## src/rtl/argon_pkg.sv

```systemverilog
// Opcode encodings and the response record shared by the argon ALU and its arbiter.
package argon_pkg;

   localparam int ARGON_DW = 16;

   localparam logic [3:0] OP_ADD     = 4'd0;
   localparam logic [3:0] OP_SUB     = 4'd1;
   localparam logic [3:0] OP_AND     = 4'd2;
   localparam logic [3:0] OP_OR      = 4'd3;
   localparam logic [3:0] OP_XOR     = 4'd4;
   localparam logic [3:0] OP_SLL     = 4'd5;
   localparam logic [3:0] OP_SRL     = 4'd6;
   localparam logic [3:0] OP_SLT     = 4'd7;
   localparam logic [3:0] OP_SLTU    = 4'd8;
   localparam logic [3:0] OP_INVALID = 4'd9;
   localparam logic [3:0] OP_BEQ     = 4'd10;
   localparam logic [3:0] OP_BNE     = 4'd11;
   localparam logic [3:0] OP_BLT     = 4'd12;
   localparam logic [3:0] OP_BGE     = 4'd13;
   localparam logic [3:0] OP_BGEU    = 4'd14;
   localparam logic [3:0] OP_BLTU    = 4'd15;

   typedef struct packed {
      logic [ARGON_DW-1:0] result;
      logic                branch;
      logic                invalid;
   } argon_rsp_t;

endpackage

```

## src/rtl/argon_alu_core.sv

```systemverilog
// Purely combinational ALU: arithmetic ops produce a result, branch ops produce
// a taken flag, and any unassigned opcode raises the invalid flag.
module argon_alu_core
   import argon_pkg::*;
#(
   parameter int OPWIDTH   = 4,
   parameter int DATAWIDTH = 16
) (
   input  logic [OPWIDTH-1:0]   op_i,
   input  logic [DATAWIDTH-1:0] a_i,
   input  logic [DATAWIDTH-1:0] b_i,
   output logic [DATAWIDTH-1:0] result_o,
   output logic                 branch_o,
   output logic                 invalid_o
);

   localparam logic [DATAWIDTH-1:0] SHIFT_LIMIT = DATAWIDTH'(DATAWIDTH);

   logic shiftOver;
   logic ltSigned;
   logic ltUnsigned;

   assign shiftOver  = (b_i >= SHIFT_LIMIT);
   assign ltSigned   = ($signed(a_i) < $signed(b_i));
   assign ltUnsigned = (a_i < b_i);

   always_comb begin
      result_o  = '0;
      branch_o  = 1'b0;
      invalid_o = 1'b0;
      case (op_i)
         OP_ADD:  result_o = a_i + b_i;
         OP_SUB:  result_o = a_i - b_i;
         OP_AND:  result_o = a_i & b_i;
         OP_OR:   result_o = a_i | b_i;
         OP_XOR:  result_o = a_i ^ b_i;
         OP_SLL:  result_o = shiftOver ? '0 : (a_i << b_i);
         OP_SRL:  result_o = shiftOver ? '0 : (a_i >> b_i);
         OP_SLT:  result_o[0] = ltSigned;
         OP_SLTU: result_o[0] = ltUnsigned;
         OP_BEQ:  branch_o = (a_i == b_i);
         OP_BNE:  branch_o = (a_i != b_i);
         OP_BLT:  branch_o = ltSigned;
         OP_BGE:  branch_o = ~ltSigned;
         OP_BGEU: branch_o = ~ltUnsigned;
         OP_BLTU: branch_o = ltUnsigned;
         default: invalid_o = 1'b1;
      endcase
   end

endmodule

```

## src/rtl/argon_alu_arbiter.sv

```systemverilog
// Two requesters share one ALU, each with a one-deep response slot.
// Define ARGON_ALU_ARB_RR_EN for round-robin grant; otherwise port 0 has fixed priority.
module argon_alu_arbiter
   import argon_pkg::*;
#(
   parameter int OPWIDTH   = 4,
   parameter int DATAWIDTH = 16
) (
   input  logic                 i_clk,
   input  logic                 i_rst_n,
   input  logic                 i_req0_valid,
   output logic                 o_req0_ready,
   input  logic [OPWIDTH-1:0]   i_req0_op,
   input  logic [DATAWIDTH-1:0] i_req0_a,
   input  logic [DATAWIDTH-1:0] i_req0_b,
   input  logic                 i_req1_valid,
   output logic                 o_req1_ready,
   input  logic [OPWIDTH-1:0]   i_req1_op,
   input  logic [DATAWIDTH-1:0] i_req1_a,
   input  logic [DATAWIDTH-1:0] i_req1_b,
   output logic                 o_rsp0_valid,
   input  logic                 i_rsp0_ready,
   output logic [DATAWIDTH-1:0] o_rsp0_result,
   output logic                 o_rsp0_branch,
   output logic                 o_rsp0_invalid,
   output logic                 o_rsp1_valid,
   input  logic                 i_rsp1_ready,
   output logic [DATAWIDTH-1:0] o_rsp1_result,
   output logic                 o_rsp1_branch,
   output logic                 o_rsp1_invalid
);

   logic                 elig0, elig1;
   logic                 grant0, grant1;
   logic [OPWIDTH-1:0]   aluOp;
   logic [DATAWIDTH-1:0] aluA, aluB, aluResult;
   logic                 aluBranch, aluInvalid;

   logic                 full0_q, full0_d, full1_q, full1_d;
   logic [DATAWIDTH-1:0] result0_q, result0_d, result1_q, result1_d;
   logic                 branch0_q, branch0_d, branch1_q, branch1_d;
   logic                 invalid0_q, invalid0_d, invalid1_q, invalid1_d;

   // A slot being drained this cycle counts as free, so it can refill back-to-back.
   assign elig0 = i_req0_valid & (~full0_q | i_rsp0_ready);
   assign elig1 = i_req1_valid & (~full1_q | i_rsp1_ready);

`ifdef ARGON_ALU_ARB_RR_EN
   logic lastGrant_q, lastGrant_d;

   always_comb begin
      grant0      = elig0 & (~elig1 | lastGrant_q);
      grant1      = elig1 & (~elig0 | ~lastGrant_q);
      lastGrant_d = lastGrant_q;
      if (grant0) begin
         lastGrant_d = 1'b0;
      end else if (grant1) begin
         lastGrant_d = 1'b1;
      end
   end

   // Resetting to port 1 makes port 0 the winner of the first tie.
   always_ff @(posedge i_clk or negedge i_rst_n) begin
      if (!i_rst_n) begin
         lastGrant_q <= 1'b1;
      end else begin
         lastGrant_q <= lastGrant_d;
      end
   end
`else
   always_comb begin
      grant0 = elig0;
      grant1 = elig1 & ~elig0;
   end
`endif

   assign o_req0_ready = grant0;
   assign o_req1_ready = grant1;

   assign aluOp = grant1 ? i_req1_op : i_req0_op;
   assign aluA  = grant1 ? i_req1_a  : i_req0_a;
   assign aluB  = grant1 ? i_req1_b  : i_req0_b;

   argon_alu_core #(
      .OPWIDTH   (OPWIDTH),
      .DATAWIDTH (DATAWIDTH)
   ) u_alu (
      .op_i      (aluOp),
      .a_i       (aluA),
      .b_i       (aluB),
      .result_o  (aluResult),
      .branch_o  (aluBranch),
      .invalid_o (aluInvalid)
   );

   always_comb begin
      full0_d    = full0_q;
      result0_d  = result0_q;
      branch0_d  = branch0_q;
      invalid0_d = invalid0_q;
      full1_d    = full1_q;
      result1_d  = result1_q;
      branch1_d  = branch1_q;
      invalid1_d = invalid1_q;
      if (grant0) begin
         full0_d    = 1'b1;
         result0_d  = aluResult;
         branch0_d  = aluBranch;
         invalid0_d = aluInvalid;
      end else if (i_rsp0_ready) begin
         full0_d = 1'b0;
      end
      if (grant1) begin
         full1_d    = 1'b1;
         result1_d  = aluResult;
         branch1_d  = aluBranch;
         invalid1_d = aluInvalid;
      end else if (i_rsp1_ready) begin
         full1_d = 1'b0;
      end
   end

   always_ff @(posedge i_clk or negedge i_rst_n) begin
      if (!i_rst_n) begin
         full0_q    <= 1'b0;
         result0_q  <= '0;
         branch0_q  <= 1'b0;
         invalid0_q <= 1'b0;
         full1_q    <= 1'b0;
         result1_q  <= '0;
         branch1_q  <= 1'b0;
         invalid1_q <= 1'b0;
      end else begin
         full0_q    <= full0_d;
         result0_q  <= result0_d;
         branch0_q  <= branch0_d;
         invalid0_q <= invalid0_d;
         full1_q    <= full1_d;
         result1_q  <= result1_d;
         branch1_q  <= branch1_d;
         invalid1_q <= invalid1_d;
      end
   end

   assign o_rsp0_valid   = full0_q;
   assign o_rsp0_result  = result0_q;
   assign o_rsp0_branch  = branch0_q;
   assign o_rsp0_invalid = invalid0_q;
   assign o_rsp1_valid   = full1_q;
   assign o_rsp1_result  = result1_q;
   assign o_rsp1_branch  = branch1_q;
   assign o_rsp1_invalid = invalid1_q;

endmodule
```

## config.mk

```make
export PLATFORM = asap7
export DESIGN_NAME = argon_alu_arbiter
export DESIGN_NICKNAME = d
export VERILOG_FILES = /design/src/rtl/argon_pkg.sv /design/src/rtl/argon_alu_core.sv /design/src/rtl/argon_alu_arbiter.sv
export SDC_FILE = /design/constraint.sdc
export NUM_CORES = 1
export LEC_CHECK = 0
export BUFFER_PORTS_ARGS = -buffer_cell BUFx4_ASAP7_75t_R
export CORE_MARGIN = 1.2
export CORE_UTILIZATION = 58
export CORNER = TC
export DETAILED_ROUTE_END_ITERATION = 8
export PLACE_DENSITY = 0.84
export SLEW_MARGIN = 0
export SYNTH_ARGS = -nofsm -noshare
export SYNTH_HDL_FRONTEND = slang
export SYNTH_SLANG_ARGS = --single-unit
```

## constraint.sdc

```tcl
# times in ps, capacitances in fF
create_clock -name i_clk -period 990 [get_ports i_clk]
set_clock_uncertainty 15 [all_clocks]
set_input_delay 99 -clock i_clk [delete_from_list [all_inputs] [get_ports i_clk]]
set_output_delay 99 -clock i_clk [all_outputs]
set_load 2 [all_outputs]
```

After elaboration in Yosys (flattened, before gate mapping)
Cells that the tools add are included.
W data, S select, Z words.

word-level totals
  register bits = 38
  bits of input ports = 78
  output and inout port bits = 40
  logic and storage cells = 61

operators by class
  add/sub/neg operators = 2
  order comparisons = 3
  equal/unequal tests = 16
  shift-type cells = 2
  mux-type cells = 13
  bitwise logic cells = 13
  reductions and logical operators = 4

operators by type and width
  operator               count
  $pmux W15 S7           1
  $mux W16               4
  $lt A16 B16 Y1         2
  $eq A4 B4 Y1 const B   7
  $add A16 B16 Y16       1
  $and A16 B16 Y16       1
  $eq A16 B16 Y1         1
  $eq A4 B3 Y1 const B   4
  $ge A16 B5 Y1 const B  1
  $ne A16 B16 Y1         1
  $or A16 B16 Y16        1
  $shl A16 B16 Y16       1
  $shr A16 B16 Y16       1
  $sub A16 B16 Y16       1
  $xor A16 B16 Y16       1
  $reduce_or A15 Y1      1
  $pmux W1 S9            1
  $eq A4 B2 Y1 const B   2
  $pmux W1 S6            1
  $mux W1                5
  $not A1 Y1             5
  $eq A4 B1 Y1 const B   1
  $logic_not A4 Y1       1
  $mux W4                1
  3 further kinds        7

Longest topological paths before layout
Gate-level depths: netlist of the first run.

  depth after elaboration = 9
  depth in mapped cells = 20
  mapped depth without buffers = 18

Hierarchy
From an unflattened synthesis of the first run, not the netlist that was laid out.

second synthesis, totals
  cells, all modules = 919
  area, all modules = 101.462 sq um

modules (own cells, without submodules)
  module             instances  cells each  area each (sq um)  sequential area each (sq um)
  argon_alu_core     1          669         68.482             0.000
  argon_alu_arbiter  1          250         32.980             14.405

Least setup slack after synthesis of the first run
No wires, ideal clock.

  path type = input to register
  start point = in i_rsp0_ready
  end point = reg result0_q[15] (netlist: o_rsp0_result[15])
  library setup time = 28.5 ps
  data arrival time = 626.1 ps
  path slack = 320.4 ps
  cell stages on the path = 20
  cell sequence = OAI21x1 > INVx2 > BUFx3 > OR3x1 > NAND2x1 > BUFx2 > NAND2x1 > FAx1 > INVx1 > FAx1 > AO21x1 > OR3x1 > AND4x1 > OA211x2 > OA21x2 > OA211x2 > OA31x2 > OA21x2 > OAI22x1 > AOI22x1

on the way
  longest elaborated chain between the ends = 8
  elaborated cells between the ends (all ways) = 25
  classes of those cells = add/sub (2); order compare (1); eq/ne (6); shift (2); mux (6); bitwise (7); reduce/logical (1)

RTL lines
  element                                      line                                              source
  start, declared                              argon_alu_arbiter.sv:22                           input logic i_rsp0_ready,
  $or A1 B1 Y1 (*)                             argon_alu_arbiter.sv:45                           assign elig0 = i_req0_valid & (~full0_q | i_rsp0_ready);
  $and A1 B1 Y1 (*)                            argon_alu_arbiter.sv:45
  $not A1 Y1                                   argon_alu_arbiter.sv:73                           grant1 = elig1 & ~elig0;
  $and A1 B1 Y1                                argon_alu_arbiter.sv:73
  $mux W16, on equally long branches           argon_alu_arbiter.sv:82, argon_alu_arbiter.sv:81
  $ge A16 B5 Y1, or another cell as far along  argon_alu_core.sv:23                              assign shiftOver = (b_i >= SHIFT_LIMIT);
  $mux W16, on equally long branches           argon_alu_core.sv:38, argon_alu_core.sv:37
  $pmux W15 S7                                 argon_alu_core.sv:31                              case (op_i)
  end signal, assigned                         argon_alu_arbiter.sv:135                          result0_q <= result0_d;
  end, declared                                argon_alu_arbiter.sv:40                           logic [DATAWIDTH-1:0] result0_q, result0_d, result1_q, result1_d;

Mark *: on every way between the ends. The rest lies on a longest branch, timed or not.
A chain may end at the register's enable or synchronous reset.

Final worst setup path of the first run
  start point = reg full1_q (netlist: o_rsp1_valid)
  end point = reg branch0_q (netlist: o_rsp0_branch)

on the way
  longest elaborated chain between the ends = 8
  elaborated cells between the ends (all ways) = 20
  classes of those cells = order compare (2); eq/ne (8); mux (4); bitwise (6)

RTL lines
  element                                   line                                              source
  start, declared                           argon_alu_arbiter.sv:39                           logic full0_q, full0_d, full1_q, full1_d;
  start signal, assigned                    argon_alu_arbiter.sv:138                          full1_q <= full1_d;
  $not A1 Y1 (*)                            argon_alu_arbiter.sv:46                           assign elig1 = i_req1_valid & (~full1_q | i_rsp1_ready);
  $or A1 B1 Y1 (*)                          argon_alu_arbiter.sv:46
  $and A1 B1 Y1 (*)                         argon_alu_arbiter.sv:46
  $and A1 B1 Y1 (*)                         argon_alu_arbiter.sv:73
  $mux W16, on equally long branches        argon_alu_arbiter.sv:81, argon_alu_arbiter.sv:82
  $lt A16 B16 Y1, on equally long branches  argon_alu_core.sv:25, argon_alu_core.sv:24
  $not A1 Y1, on equally long branches      argon_alu_core.sv:45, argon_alu_core.sv:44
  $pmux W1 S6 (*)                           argon_alu_core.sv:31
  end signal, assigned                      argon_alu_arbiter.sv:136                          branch0_q <= branch0_d;
  end, declared                             argon_alu_arbiter.sv:41                           logic branch0_q, branch0_d, branch1_q, branch1_d;

Marks and branches as above.

==> results.md, run 1 <==
* Transition time at the pin with the least slew margin at 239 ps
* Vias in the first global route at 9392
* Number of design-rule violations left by the first detailed-router iteration at 500
* Status: finished clean
* Area used by multi-input combinational logic at 92.7 sq um
* Power density cells at 2330 nW/um^2
* Final setup margin at 248 ps
* Number of nets still failing antenna checks after routing at 0
* Average cell area after synthesis at 0.111 sq um
* Arr. time, crit path at 767 ps
* Max-slew headroom at 25.2%
* Yosys reg bits at 38
* Detail Route M3 WL at 1.63 mm
* Min Clock Period, post-route at 742 ps
* Commonest non-fill, non-tap cell in the layout: AO21x1_ASAP7_75t_R
* M4 WL post-DR at 644 um
* Maximum number of pins on one net before global-route repair at 70
* Layout Area Growth over Synthesis at 10.5%
* Clock insertion delay at the later pin of the skew report at 56 ps
* Highest layer used for signal routing: M6
* Aggregate routed wire length at 3.45 mm
* Worst VDD drop at 0.931 mV
* Ys Warns at 1
* Area post-placement at 129 sq um
* Number of clock buffers inserted by TritonCTS at 5
* Die footprint at 276 sq um
* Number of setup violations in the final report at 0
* Register cell area after layout at 14.4 sq um
* Commonest non-fill, non-tap cells in the layout: AO21x1_ASAP7_75t_R (130), BUFx4_ASAP7_75t_R (122), OA21x2_ASAP7_75t_R (98)
* Share of cells above drive strength 1 at 41.5%
* RSZ-0062 raised after global routing: false
* Reg clk slew, reported paths at 22 ps
* Clock Sinks at 38
* Routed wire per std cell at 2.75 um
* Reg2Reg Setup Slack at 248 ps
* Total core area at 199 sq um
* Total iterations of the first detailed-routing run at 6
* Max Root-Sink Buffers at 2
* Die Span Y at 16.6 um
* Async SR Flop Fraction at 100%
* Starting Density at 58.9%
* Maximum fanout count along the critical path at 37
* First-pass GRT wire length at 5.14 mm
* Post-CTS setup buffers at 0
* Total number of nets in the final design at 1228
* Final Instance Count excl. Fillers at 1252
* Critical Path Source Type: flip-flop
* Post-route M2 wirelength at 1.08 mm
* Commonest register cell after synthesis: DFFASRHQNx1_ASAP7_75t_R
* Cell area after synthesis at 117 sq um
* Instance count after placement with tap cells included at 1244
* Number of max-cap violations at 0
* # hold bufs at CTS at 0
* Grt ovf at 0
* TritonCTS clock tree: done
* Gpl congestion at 0.640
* I/O pin cnt at 118
* Number of distinct standard cells referenced by the synthesized netlist at 41
* CTS Root Buffer Type: BUFx4_ASAP7_75t_R
* Data required time at the worst endpoint at 1016 ps
* Antenna diode count at 0
* Number of filler instances in the final layout at 1109
* Gr usage total at 14.3%
* Total leakage power at 102 nW
* H-tree lvl count at 2
* Worst hold-check slack at 39.5 ps
* Worst setup path class: reg -> reg
* Post-route DRC at 0
* Post-detail-place hpwl at 2.71 mm
* Path class of the lowest-slack min-delay path: in -> async
* Sequential-to-total area share from yosys stat at 12.3%
* Number of pins exceeding their max-slew limit in the final report at 0
* Gate count after technology mapping at 1058
* Die extent in x at 16.6 um
* Post-route cell area at 129 sq um
* Final TNS setup at 0 ps
* Worst-case setup slack after placement at 227 ps
* # resized after CTS at 0
* Final worst-path cycle share at 74.9%
* Input/output buffers at 117
* Kind of capture point of the worst setup path: flip-flop
* Drt via density at 9.08
* Number of vias after detailed routing at 11.4k
* Peak clock frequency supported by timing at 1.35 GHz
* Cell row count at 52
* Final Hold Viols at 0
==> power by group <==
part | total, mW | internal [mW] | leakage (nW) | switching, mW
logic | 0.216 | 0.105 | 94.5 | 0.111
registers | 0.0588 | 0.0536 | 6.87 | 0.00523
clock network | 0.0260 | 0.0115 | 0.810 | 0.0145
total | 0.301 | 0.170 | 102 | 0.131
==> worst paths after layout <==
kind,startpoint,endpoint,cells after the start
max in group asynchronous,i_rst_n,o_rsp0_result[12],1
worst min register to register,o_rsp1_result[15],o_rsp1_result[15],1
worst max-delay path,o_rsp1_valid,o_rsp0_branch,16
worst max register to register,o_rsp1_valid,o_rsp0_branch,16
worst min-delay path,i_rst_n,o_rsp0_result[1],1
min in group i_clk,o_rsp1_result[15],o_rsp1_result[15],1
==> critical path, cell delays in order (launching register included) <==
cell and delay [ps]:
DFFASRHQNx1_ASAP7_75t_R 77, OAI21x1_ASAP7_75t_R 76, OR3x1_ASAP7_75t_R 39, AND2x2_ASAP7_75t_R 67
INVx1_ASAP7_75t_R 20, BUFx3_ASAP7_75t_R 47, FAx1_ASAP7_75t_R 64, INVx1_ASAP7_75t_R 28
MAJx2_ASAP7_75t_R 33, OA21x2_ASAP7_75t_R 27, AO221x1_ASAP7_75t_R 37, AO31x2_ASAP7_75t_R 24
OR2x2_ASAP7_75t_R 26, OA22x2_ASAP7_75t_R 31, OA211x2_ASAP7_75t_R 34, AOI21x1_ASAP7_75t_R 20
OA31x2_ASAP7_75t_R 30
==> cell usage after synthesis, types with 11 or more instances <==
master | number | area, sq um
DFFASRHQNx1_ASAP7_75t_R | 38 | 14.4
AO221x1_ASAP7_75t_R | 32 | 4.67
XOR2x2_ASAP7_75t_R | 21 | 3.37
AO21x1_ASAP7_75t_R | 130 | 11.4
OR4x1_ASAP7_75t_R | 42 | 4.29
NOR2x1_ASAP7_75t_R | 19 | 1.66
AND3x1_ASAP7_75t_R | 63 | 5.51
AO32x1_ASAP7_75t_R | 15 | 1.75
MAJx2_ASAP7_75t_R | 14 | 1.84
AND4x1_ASAP7_75t_R | 27 | 2.76
XNOR2x2_ASAP7_75t_R | 11 | 1.76
AO211x2_ASAP7_75t_R | 19 | 4.43
OA211x2_ASAP7_75t_R | 51 | 5.95
NAND2x1_ASAP7_75t_R | 56 | 4.90
OR3x1_ASAP7_75t_R | 34 | 2.97
OAI21x1_ASAP7_75t_R | 23 | 2.68
AND2x2_ASAP7_75t_R | 62 | 5.42
INVx1_ASAP7_75t_R | 87 | 3.81
AOI22x1_ASAP7_75t_R | 11 | 1.60
AOI21x1_ASAP7_75t_R | 27 | 3.15
BUFx2_ASAP7_75t_R | 78 | 5.69
OR2x2_ASAP7_75t_R | 40 | 3.50
OA21x2_ASAP7_75t_R | 98 | 10.0
==> cell families after synthesis <==
kind of cell             share of synthesized area (%)
flip-flops                                        12.3
AO/OA/AOI/OAI                                     45.0
XOR/XNOR                                          4.38
other                                           0.0374
buffers and inverters                             8.46
AND/OR/NAND/NOR                                   27.7
adder cells (fa/ha/maj)                           2.09
==> metal layers <==
layer,up-vias,track usage [%]
M3,1234,28.1
M1,4086,-
M6,0,0
M2,5952,34.8
M5,2,2.39
M4,90,4.02
M7,-,0
==> sequential cells by signal, summed over array words and instances, names as in the netlist <==
| name | cells |
|---|---|
| o_rsp0_branch | 1 |
| o_rsp1_result | 16 |
| o_rsp1_invalid | 1 |
| o_rsp1_valid | 1 |
| o_rsp1_branch | 1 |
| o_rsp0_valid | 1 |
| o_rsp0_invalid | 1 |
| o_rsp0_result | 16 |
==> layout make-up <==
| class | instances | share of cell area, % |
|---|---|---|
| sequential | 38 | 11.1 |
| inverter | 88 | 2.99 |
| tap | 104 | 2.34 |
| multi-input combinational | 849 | 71.7 |
| clock inverter | 1 | 0.0564 |
| timing repair buffer | 127 | 10.0 |
| tie | 38 | 1.29 |
| clock buffer | 7 | 0.507 |
==> per-stage QoR <==
| step | power [mW] | utilization [%] |
|---|---|---|
| CTS | 0.298 | 65.1 |
| finish | 0.301 | 65.1 |
| floorplan | 0.227 | - |
| global placement | 0.271 | 64.7 |
| global route | 0.309 | 65.1 |
| detailed placement | 0.273 | 64.7 |
No activity file was read; power rests on OpenSTA's default activity.
==> inputs of run 2 (changes only) <==
clock period = 710 ps   (was 990 ps; I/O delays follow)
==> run 2 against run 1 <==
Final cell count is 0.56% higher. Largest cell class unchanged. Final area rose by 0.66%. Clock power rose by 73%. Register-to-register slack got worse by 170 ps. Setup slack got worse by 170 ps. Count of clock-buffer cells in the layout unchanged.
==> results.md, run 2 (same netlist as run 1, synthesis figures left out) <==
* H-tree lvl count at 2 (unchanged)
* Status: finished clean
* Worst setup path class: reg -> reg
* Total leakage power at 103 nW (+1.3%)
* First-pass GRT wire length at 5.25 mm (+2.2%)
* Cell row count at 52 (unchanged)
* Number of design-rule violations left by the first detailed-router iteration at 371 (-26%)
* Critical Path Source Type: flip-flop
* Total power at 0.430 mW (+43%)
* Number of max-cap violations at 0 (unchanged)
* Data required time at the worst endpoint at 734 ps (-282 ps)
* Peak clock frequency supported by timing at 1.58 GHz (+17%)
* Post-detail-place hpwl at 2.71 mm (about the same)
* Max-slew headroom at 34.1% (+8.9 points)
* Final setup margin at 78.1 ps (-170 ps)
* Total number of nets in the final design at 1235 (+0.57%)
* Worst VDD drop at 1.21 mV (+30%)
* Combined buffer and inverter count along the critical path at 4 (+1)
* Aggregate routed wire length at 3.47 mm (+0.73%)
* Switching component of the power at 0.184 mW (+41%)
* Post-layout utilization of the core at 65.5% (+0.43 points)
* Total core area at 199 sq um (unchanged)
* Gr usage total at 14.6% (+0.27 points)
* Gpl congestion at 0.659 (+3.0%)
* Grt ovf at 0 (unchanged)
* Starting Density at 58.9% (unchanged)
* CTS Root Buffer Type: BUFx4_ASAP7_75t_R
* Final Instance Count excl. Fillers at 1259 (+0.56%)
* Die Span Y at 16.6 um (unchanged)
* I/O pin cnt at 118 (unchanged)
* Reg clk slew, reported paths at 23 ps (about the same)
* Min Clock Period, post-route at 632 ps (-110 ps)
* Post-CTS setup buffers at 0 (unchanged)
* Worst-case setup slack after placement at 61.0 ps (-166 ps)
* Commonest non-fill, non-tap cells in the layout: AO21x1_ASAP7_75t_R (130), BUFx4_ASAP7_75t_R (122), OA21x2_ASAP7_75t_R (98)
* Final worst-path cycle share at 89.0% (+14 points)
* Sequential fraction of design power at 19.2% (-0.4 points)
* Area post-placement at 129 sq um (+0.48%)
* Instance count after placement with tap cells included at 1251 (+0.56%)
* Vias in the first global route at 9589 (+2.1%)
* Commonest non-fill, non-tap cell in the layout: AO21x1_ASAP7_75t_R
* Number of clock buffers inserted by TritonCTS at 5 (unchanged)
* Worst hold-check slack at 11.3 ps (-28.2 ps)
* Total iterations of the first detailed-routing run at 4 (-2)
* Cell Int Power at 0.246 mW (+45%)
* Maximum number of pins on one net before global-route repair at 70 (unchanged)
* Antenna diode count at 0 (unchanged)
* Series of cell instances along the critical path: OAI21x1 -> INVx2 -> OR3x1 -> NAND2x1 -> INVx1 -> BUFx3 -> FAx1 -> INVx1 -> MAJx2 -> OA21x2 -> AO221x1 -> AO31x2 -> OR2x2 -> OA22x2 -> OA211x2 -> AOI21x1 -> OA31x2
* Number of vias after detailed routing at 11.4k (+0.47%)
* Number of setup violations in the final report at 0 (unchanged)
* Path class of the lowest-slack min-delay path: in -> async
* Die extent in x at 16.6 um (unchanged)
* Delay-heaviest family, CP: compound AO/OA/AOI/OAI gates
* RSZ-0062 raised after global routing: false
* Arr. time, crit path at 656 ps (-112 ps)
* Layout Area Growth over Synthesis at 11.2%
* CP max stage delay at 68 ps (-9 ps)
* Input/output buffers at 117 (unchanged)
* Fraction of power spent switching nets at 42.7% (-0.68 points)
* Clock insertion delay at the later pin of the skew report at 56 ps (about the same)
* Worst-path cell with the longest stage delay: DFFASRHQNx1_ASAP7_75t_R
* Routed wire per std cell at 2.76 um (+0.17%)
* Gate power share at 70.4% (-1.4 points)
* Post-route DRC at 0 (unchanged)
* Die footprint at 276 sq um (unchanged)
* Number of nets still failing antenna checks after routing at 0 (unchanged)
* Drt via density at 9.07 (about the same)
* Power density cells at 3300 nW/um^2 (+42%)
* TritonCTS clock tree: done
* Kind of capture point of the worst setup path: flip-flop
* Transition time at the pin with the least slew margin at 211 ps (-28.5 ps)
* # resized after CTS at 0 (unchanged)
* Number of pins exceeding their max-slew limit in the final report at 0 (unchanged)
* # hold bufs at CTS at 0 (unchanged)
* Clock Sinks at 38 (unchanged)
* Share of cells above drive strength 1 at 41.8% (+0.35 points)
* Maximum fanout count along the critical path at 8 (-78%)
* Final Hold Viols at 0 (unchanged)
* Post-route cell area at 130 sq um (+0.66%)
* Cell type with the highest occurrence count on the critical path: INVx1_ASAP7_75t_R
* Final TNS setup at 0 ps (unchanged)
* Clock network power share at 10.4% (+1.8 points)
* Max Root-Sink Buffers at 2 (unchanged)
## run 2: final timing paths
check,startpoint,end,slack (ps),depth (start not counted)
max,o_rsp0_valid,o_rsp0_branch,78,17
min,i_rst_n,o_rsp1_result[1],11,1
max reg2reg,o_rsp0_valid,o_rsp0_branch,78,17
min reg2reg,o_rsp1_result[15],o_rsp1_result[15],46,1
max in group asynchronous,i_rst_n,o_rsp1_valid,640,1
min in group i_clk,i_rsp1_ready,o_rsp1_valid,15,2
## run 2: per-layer routing
layer / vias to the layer above / part of all wire, % / track usage, % / routed length (um)
M4: 103 / 19 / 5.30 / 674
M7: - / 0 / 0 / 0
M1: 4100 / - / - / -
M6: 2 / 0.029 / 0 / 1
M5: 6 / 3.5 / 3.29 / 120
M3: 1275 / 46 / 28.4 / 1610
M2: 5931 / 31 / 33.8 / 1060
## run 2: power groups by stage
| stage | clock network (mW) | logic, mW | registers [mW] |
|---|---|---|---|
| after floorplan | 0 | 0.233 | 0.0828 |
| after global placement | 0 | 0.296 | 0.0837 |
| after detailed placement | 0 | 0.298 | 0.0840 |
| after CTS | 0.0452 | 0.299 | 0.0823 |
| after global routing | 0.0470 | 0.313 | 0.0831 |
| final | 0.0449 | 0.303 | 0.0823 |
## run 2: worst reg2reg max path, stage by stage, from the launching register on
cell                     delay (ps)
DFFASRHQNx1_ASAP7_75t_R          68
OAI21x1_ASAP7_75t_R              38
INVx2_ASAP7_75t_R                33
OR3x1_ASAP7_75t_R                44
NAND2x1_ASAP7_75t_R              24
INVx1_ASAP7_75t_R                21
BUFx3_ASAP7_75t_R                30
FAx1_ASAP7_75t_R                 52
INVx1_ASAP7_75t_R                28
MAJx2_ASAP7_75t_R                33
OA21x2_ASAP7_75t_R               27
AO221x1_ASAP7_75t_R              37
AO31x2_ASAP7_75t_R               24
OR2x2_ASAP7_75t_R                26
OA22x2_ASAP7_75t_R               32
OA211x2_ASAP7_75t_R              34
AOI21x1_ASAP7_75t_R              20
OA31x2_ASAP7_75t_R               30
## run 2: layout make-up
cell class,count,area (sq um)
well taps,104,3.03
clock inverters,1,0.0875
flip-flops and latches,38,14.4
repair buffers,134,13.5
tie cells,38,1.66
inverters,88,3.86
fillers,1096,68.5
multi-input cells,849,92.7
clock buffers,7,0.889
==> inputs of run 3 (changes only) <==
BUFFER_PORTS_ARGS = default   (was -buffer_cell BUFx4_ASAP7_75t_R)
DONT_BUFFER_PORTS = 1   (was default)
PLACE_DENSITY = 0.79   (was 0.84)
==> run 3 against run 2 <==
Setup slack got worse by 21 ps. Via count shrank 4.9%. Total power shrank 11%. Count of clock-buffer cells in the layout down 1. Sequential cell count stayed put. Critical path type unchanged.
==> results.md, run 3 (same netlist as run 1, synthesis figures left out) <==
* Status: finished clean
* # resized after CTS at 0 (unchanged)
* # hold bufs at CTS at 3 (+3)
* First-pass GRT wire length at 5.05 mm (-3.8%)
* H-tree lvl count at 2 (unchanged)
* Gr usage total at 14.2% (-0.33 points)
* Drt via density at 9.50 (+4.8%)
* Post-CTS setup buffers at 0 (unchanged)
* Grt ovf at 0 (unchanged)
* M4 WL post-DR at 668 um (-0.89%)
* TritonCTS clock tree: done
* RSZ-0062 raised after global routing: false
* Final Instance Count excl. Fillers at 1143 (-9.2%)
* Detail Route M3 WL at 1.53 mm (-5.2%)
* Maximum number of pins on one net before global-route repair at 118 (+69%)
* Clock Sinks at 38 (unchanged)
* Commonest non-fill, non-tap cells in the layout: AO21x1_ASAP7_75t_R (130), OA21x2_ASAP7_75t_R (98), INVx1_ASAP7_75t_R (87)
* Final TNS setup at 0 ps (unchanged)
* Die footprint at 276 sq um (unchanged)
* Total leakage power at 89.2 nW (-14%)
* Data required time at the worst endpoint at 734 ps (about the same)
* Reg clk slew, reported paths at 23 ps (about the same)
* Number of pins exceeding their max-slew limit in the final report at 0 (unchanged)
* Routed wire per std cell at 3.00 um (+8.9%)
* Worst-case setup slack after placement at 63.7 ps (+2.73 ps)
* Arr. time, crit path at 677 ps (+21 ps)
* Final Hold Viols at 0 (unchanged)
* Max Root-Sink Buffers at 2 (unchanged)
* Final setup margin at 57.4 ps (-20.7 ps)
* Power density cells at 3230 nW/um^2 (-2.2%)
* Critical Path Source Type: flip-flop
* Vias in the first global route at 8919 (-7.0%)
* Cell row count at 52 (unchanged)
* Post-route DRC at 0 (unchanged)
* Peak clock frequency supported by timing at 1.53 GHz (-3.2%)
* Worst setup path class: reg -> reg
* Post-detail-place hpwl at 2.68 mm (-1.3%)
* Path class of the lowest-slack min-delay path: in -> reg
* Total iterations of the first detailed-routing run at 6 (+2)
* Instance count after placement with tap cells included at 1132 (-9.5%)
* Input/output buffers at 0 (-100%)
* Total core area at 199 sq um (unchanged)
* Die Span Y at 16.6 um (unchanged)
* Number of filler instances in the final layout at 1109 (+1.2%)
* Number of setup violations in the final report at 0 (unchanged)
* Number of clock buffers inserted by TritonCTS at 5 (unchanged)
* Number of max-cap violations at 0 (unchanged)
* Commonest non-fill, non-tap cell in the layout: AO21x1_ASAP7_75t_R
* Number of nets still failing antenna checks after routing at 0 (unchanged)
* Post-layout utilization of the core at 59.5% (-6.0 points)
* Starting Density at 58.9% (unchanged)
* Kind of capture point of the worst setup path: flip-flop
* Maximum fanout count along the critical path at 10 (+2)
* Number of design-rule violations left by the first detailed-router iteration at 391 (+5.4%)
* Transition time at the pin with the least slew margin at 224 ps (+13.3 ps)
* I/O pin cnt at 118 (unchanged)
* Final worst-path cycle share at 91.9% (+2.9 points)
* CTS Root Buffer Type: BUFx4_ASAP7_75t_R
* Gpl congestion at 0.672 (+1.8%)
* Share of cells above drive strength 1 at 35.3% (-6.5 points)
* Die extent in x at 16.6 um (unchanged)
* Aggregate routed wire length at 3.43 mm (-1.2%)
* Clock insertion delay at the later pin of the skew report at 56 ps (about the same)
* Max-slew headroom at 29.9% (-4.2 points)
* Antenna diode count at 0 (unchanged)
* Total number of nets in the final design at 1119 (-9.4%)
* Min Clock Period, post-route at 653 ps (+20.7 ps)
* Post-route M2 wirelength at 1.08 mm (+2.0%)
* Layout Area Growth over Synthesis at 1.03%
* Number of vias after detailed routing at 10.9k (-4.9%)
* Worst VDD drop at 1.44 mV (+19%)
[run 3: changes by cell type in the layout (fill, tap and decap cells not counted), sizes merged]
| cell | previous run | this run |
|---|---|---|
| BUF | 141 | 24 |
| INV | 89 | 90 |
[run 3: area by class of cell]
cell class | instances | area (sq um) | area share, %
Inverter | 88 | 3.86 | 3.27
Clock buffer | 6 | 0.685 | 0.579
Tap cell | 104 | 3.03 | 2.56
Multi-Input combinational cell | 849 | 92.7 | 78.4
Timing Repair Buffer | 18 | 1.76 | 1.49
Tie cell | 38 | 1.66 | 1.41
Clock inverter | 2 | 0.146 | 0.123
Sequential cell | 38 | 14.4 | 12.2
[run 3: power by group]
part           total, mW  leakage (nW)  internal, mW  switching, mW
sequential        0.0820          6.87        0.0748        0.00725
clock             0.0395         0.989        0.0186         0.0210
combinational      0.260          81.3         0.118          0.143
[run 3: metrics by stage]
step                power, mW  hold WS, ps  area, sq um
floorplan               0.316         34.8          119
global placement        0.336         35.5          117
detailed placement      0.339         35.6          117
CTS                     0.379         4.85          118
global route            0.394         3.71          118
finish                  0.382         5.73          118
[run 3: metal layers]
layer | global-route usage (%) | vias up | share of wire [%]
M7 | 0 | - | 0
M6 | 0 | 0 | 0
M3 | 26.8 | 1187 | 45
M2 | 32.9 | 5695 | 32
M1 | - | 3868 | -
M5 | 4.04 | 2 | 4.4
M4 | 5.71 | 106 | 19
[run 3: final timing paths]
| path | startpoint | end | slack, ps | depth (start not counted) |
|---|---|---|---|---|
| max reg2reg | o_rsp0_valid | o_rsp0_branch | 57 | 17 |
| max | o_rsp0_valid | o_rsp0_branch | 57 | 17 |
| min | i_rsp0_ready | o_rsp0_valid | 6 | 2 |
| max in group asynchronous | i_rst_n | o_rsp0_valid | 622 | 1 |
| min in group asynchronous | i_rst_n | o_rsp1_result[4] | 25 | 1 |
| min reg2reg | o_rsp0_result[15] | o_rsp0_result[15] | 45 | 1 |
[run 3: critical path: stages, from the launching register on]
cell	delay, ps
DFFASRHQNx1_ASAP7_75t_R	67
OAI21x1_ASAP7_75t_R	49
INVx2_ASAP7_75t_R	39
OR3x1_ASAP7_75t_R	45
NAND2x1_ASAP7_75t_R	23
INVx1_ASAP7_75t_R	20
BUFx3_ASAP7_75t_R	30
FAx1_ASAP7_75t_R	53
INVx1_ASAP7_75t_R	28
MAJx2_ASAP7_75t_R	33
OA21x2_ASAP7_75t_R	27
AO221x1_ASAP7_75t_R	35
AO31x2_ASAP7_75t_R	24
OR2x2_ASAP7_75t_R	26
OA22x2_ASAP7_75t_R	31
OA211x2_ASAP7_75t_R	34
AOI21x1_ASAP7_75t_R	20
OA31x2_ASAP7_75t_R	29
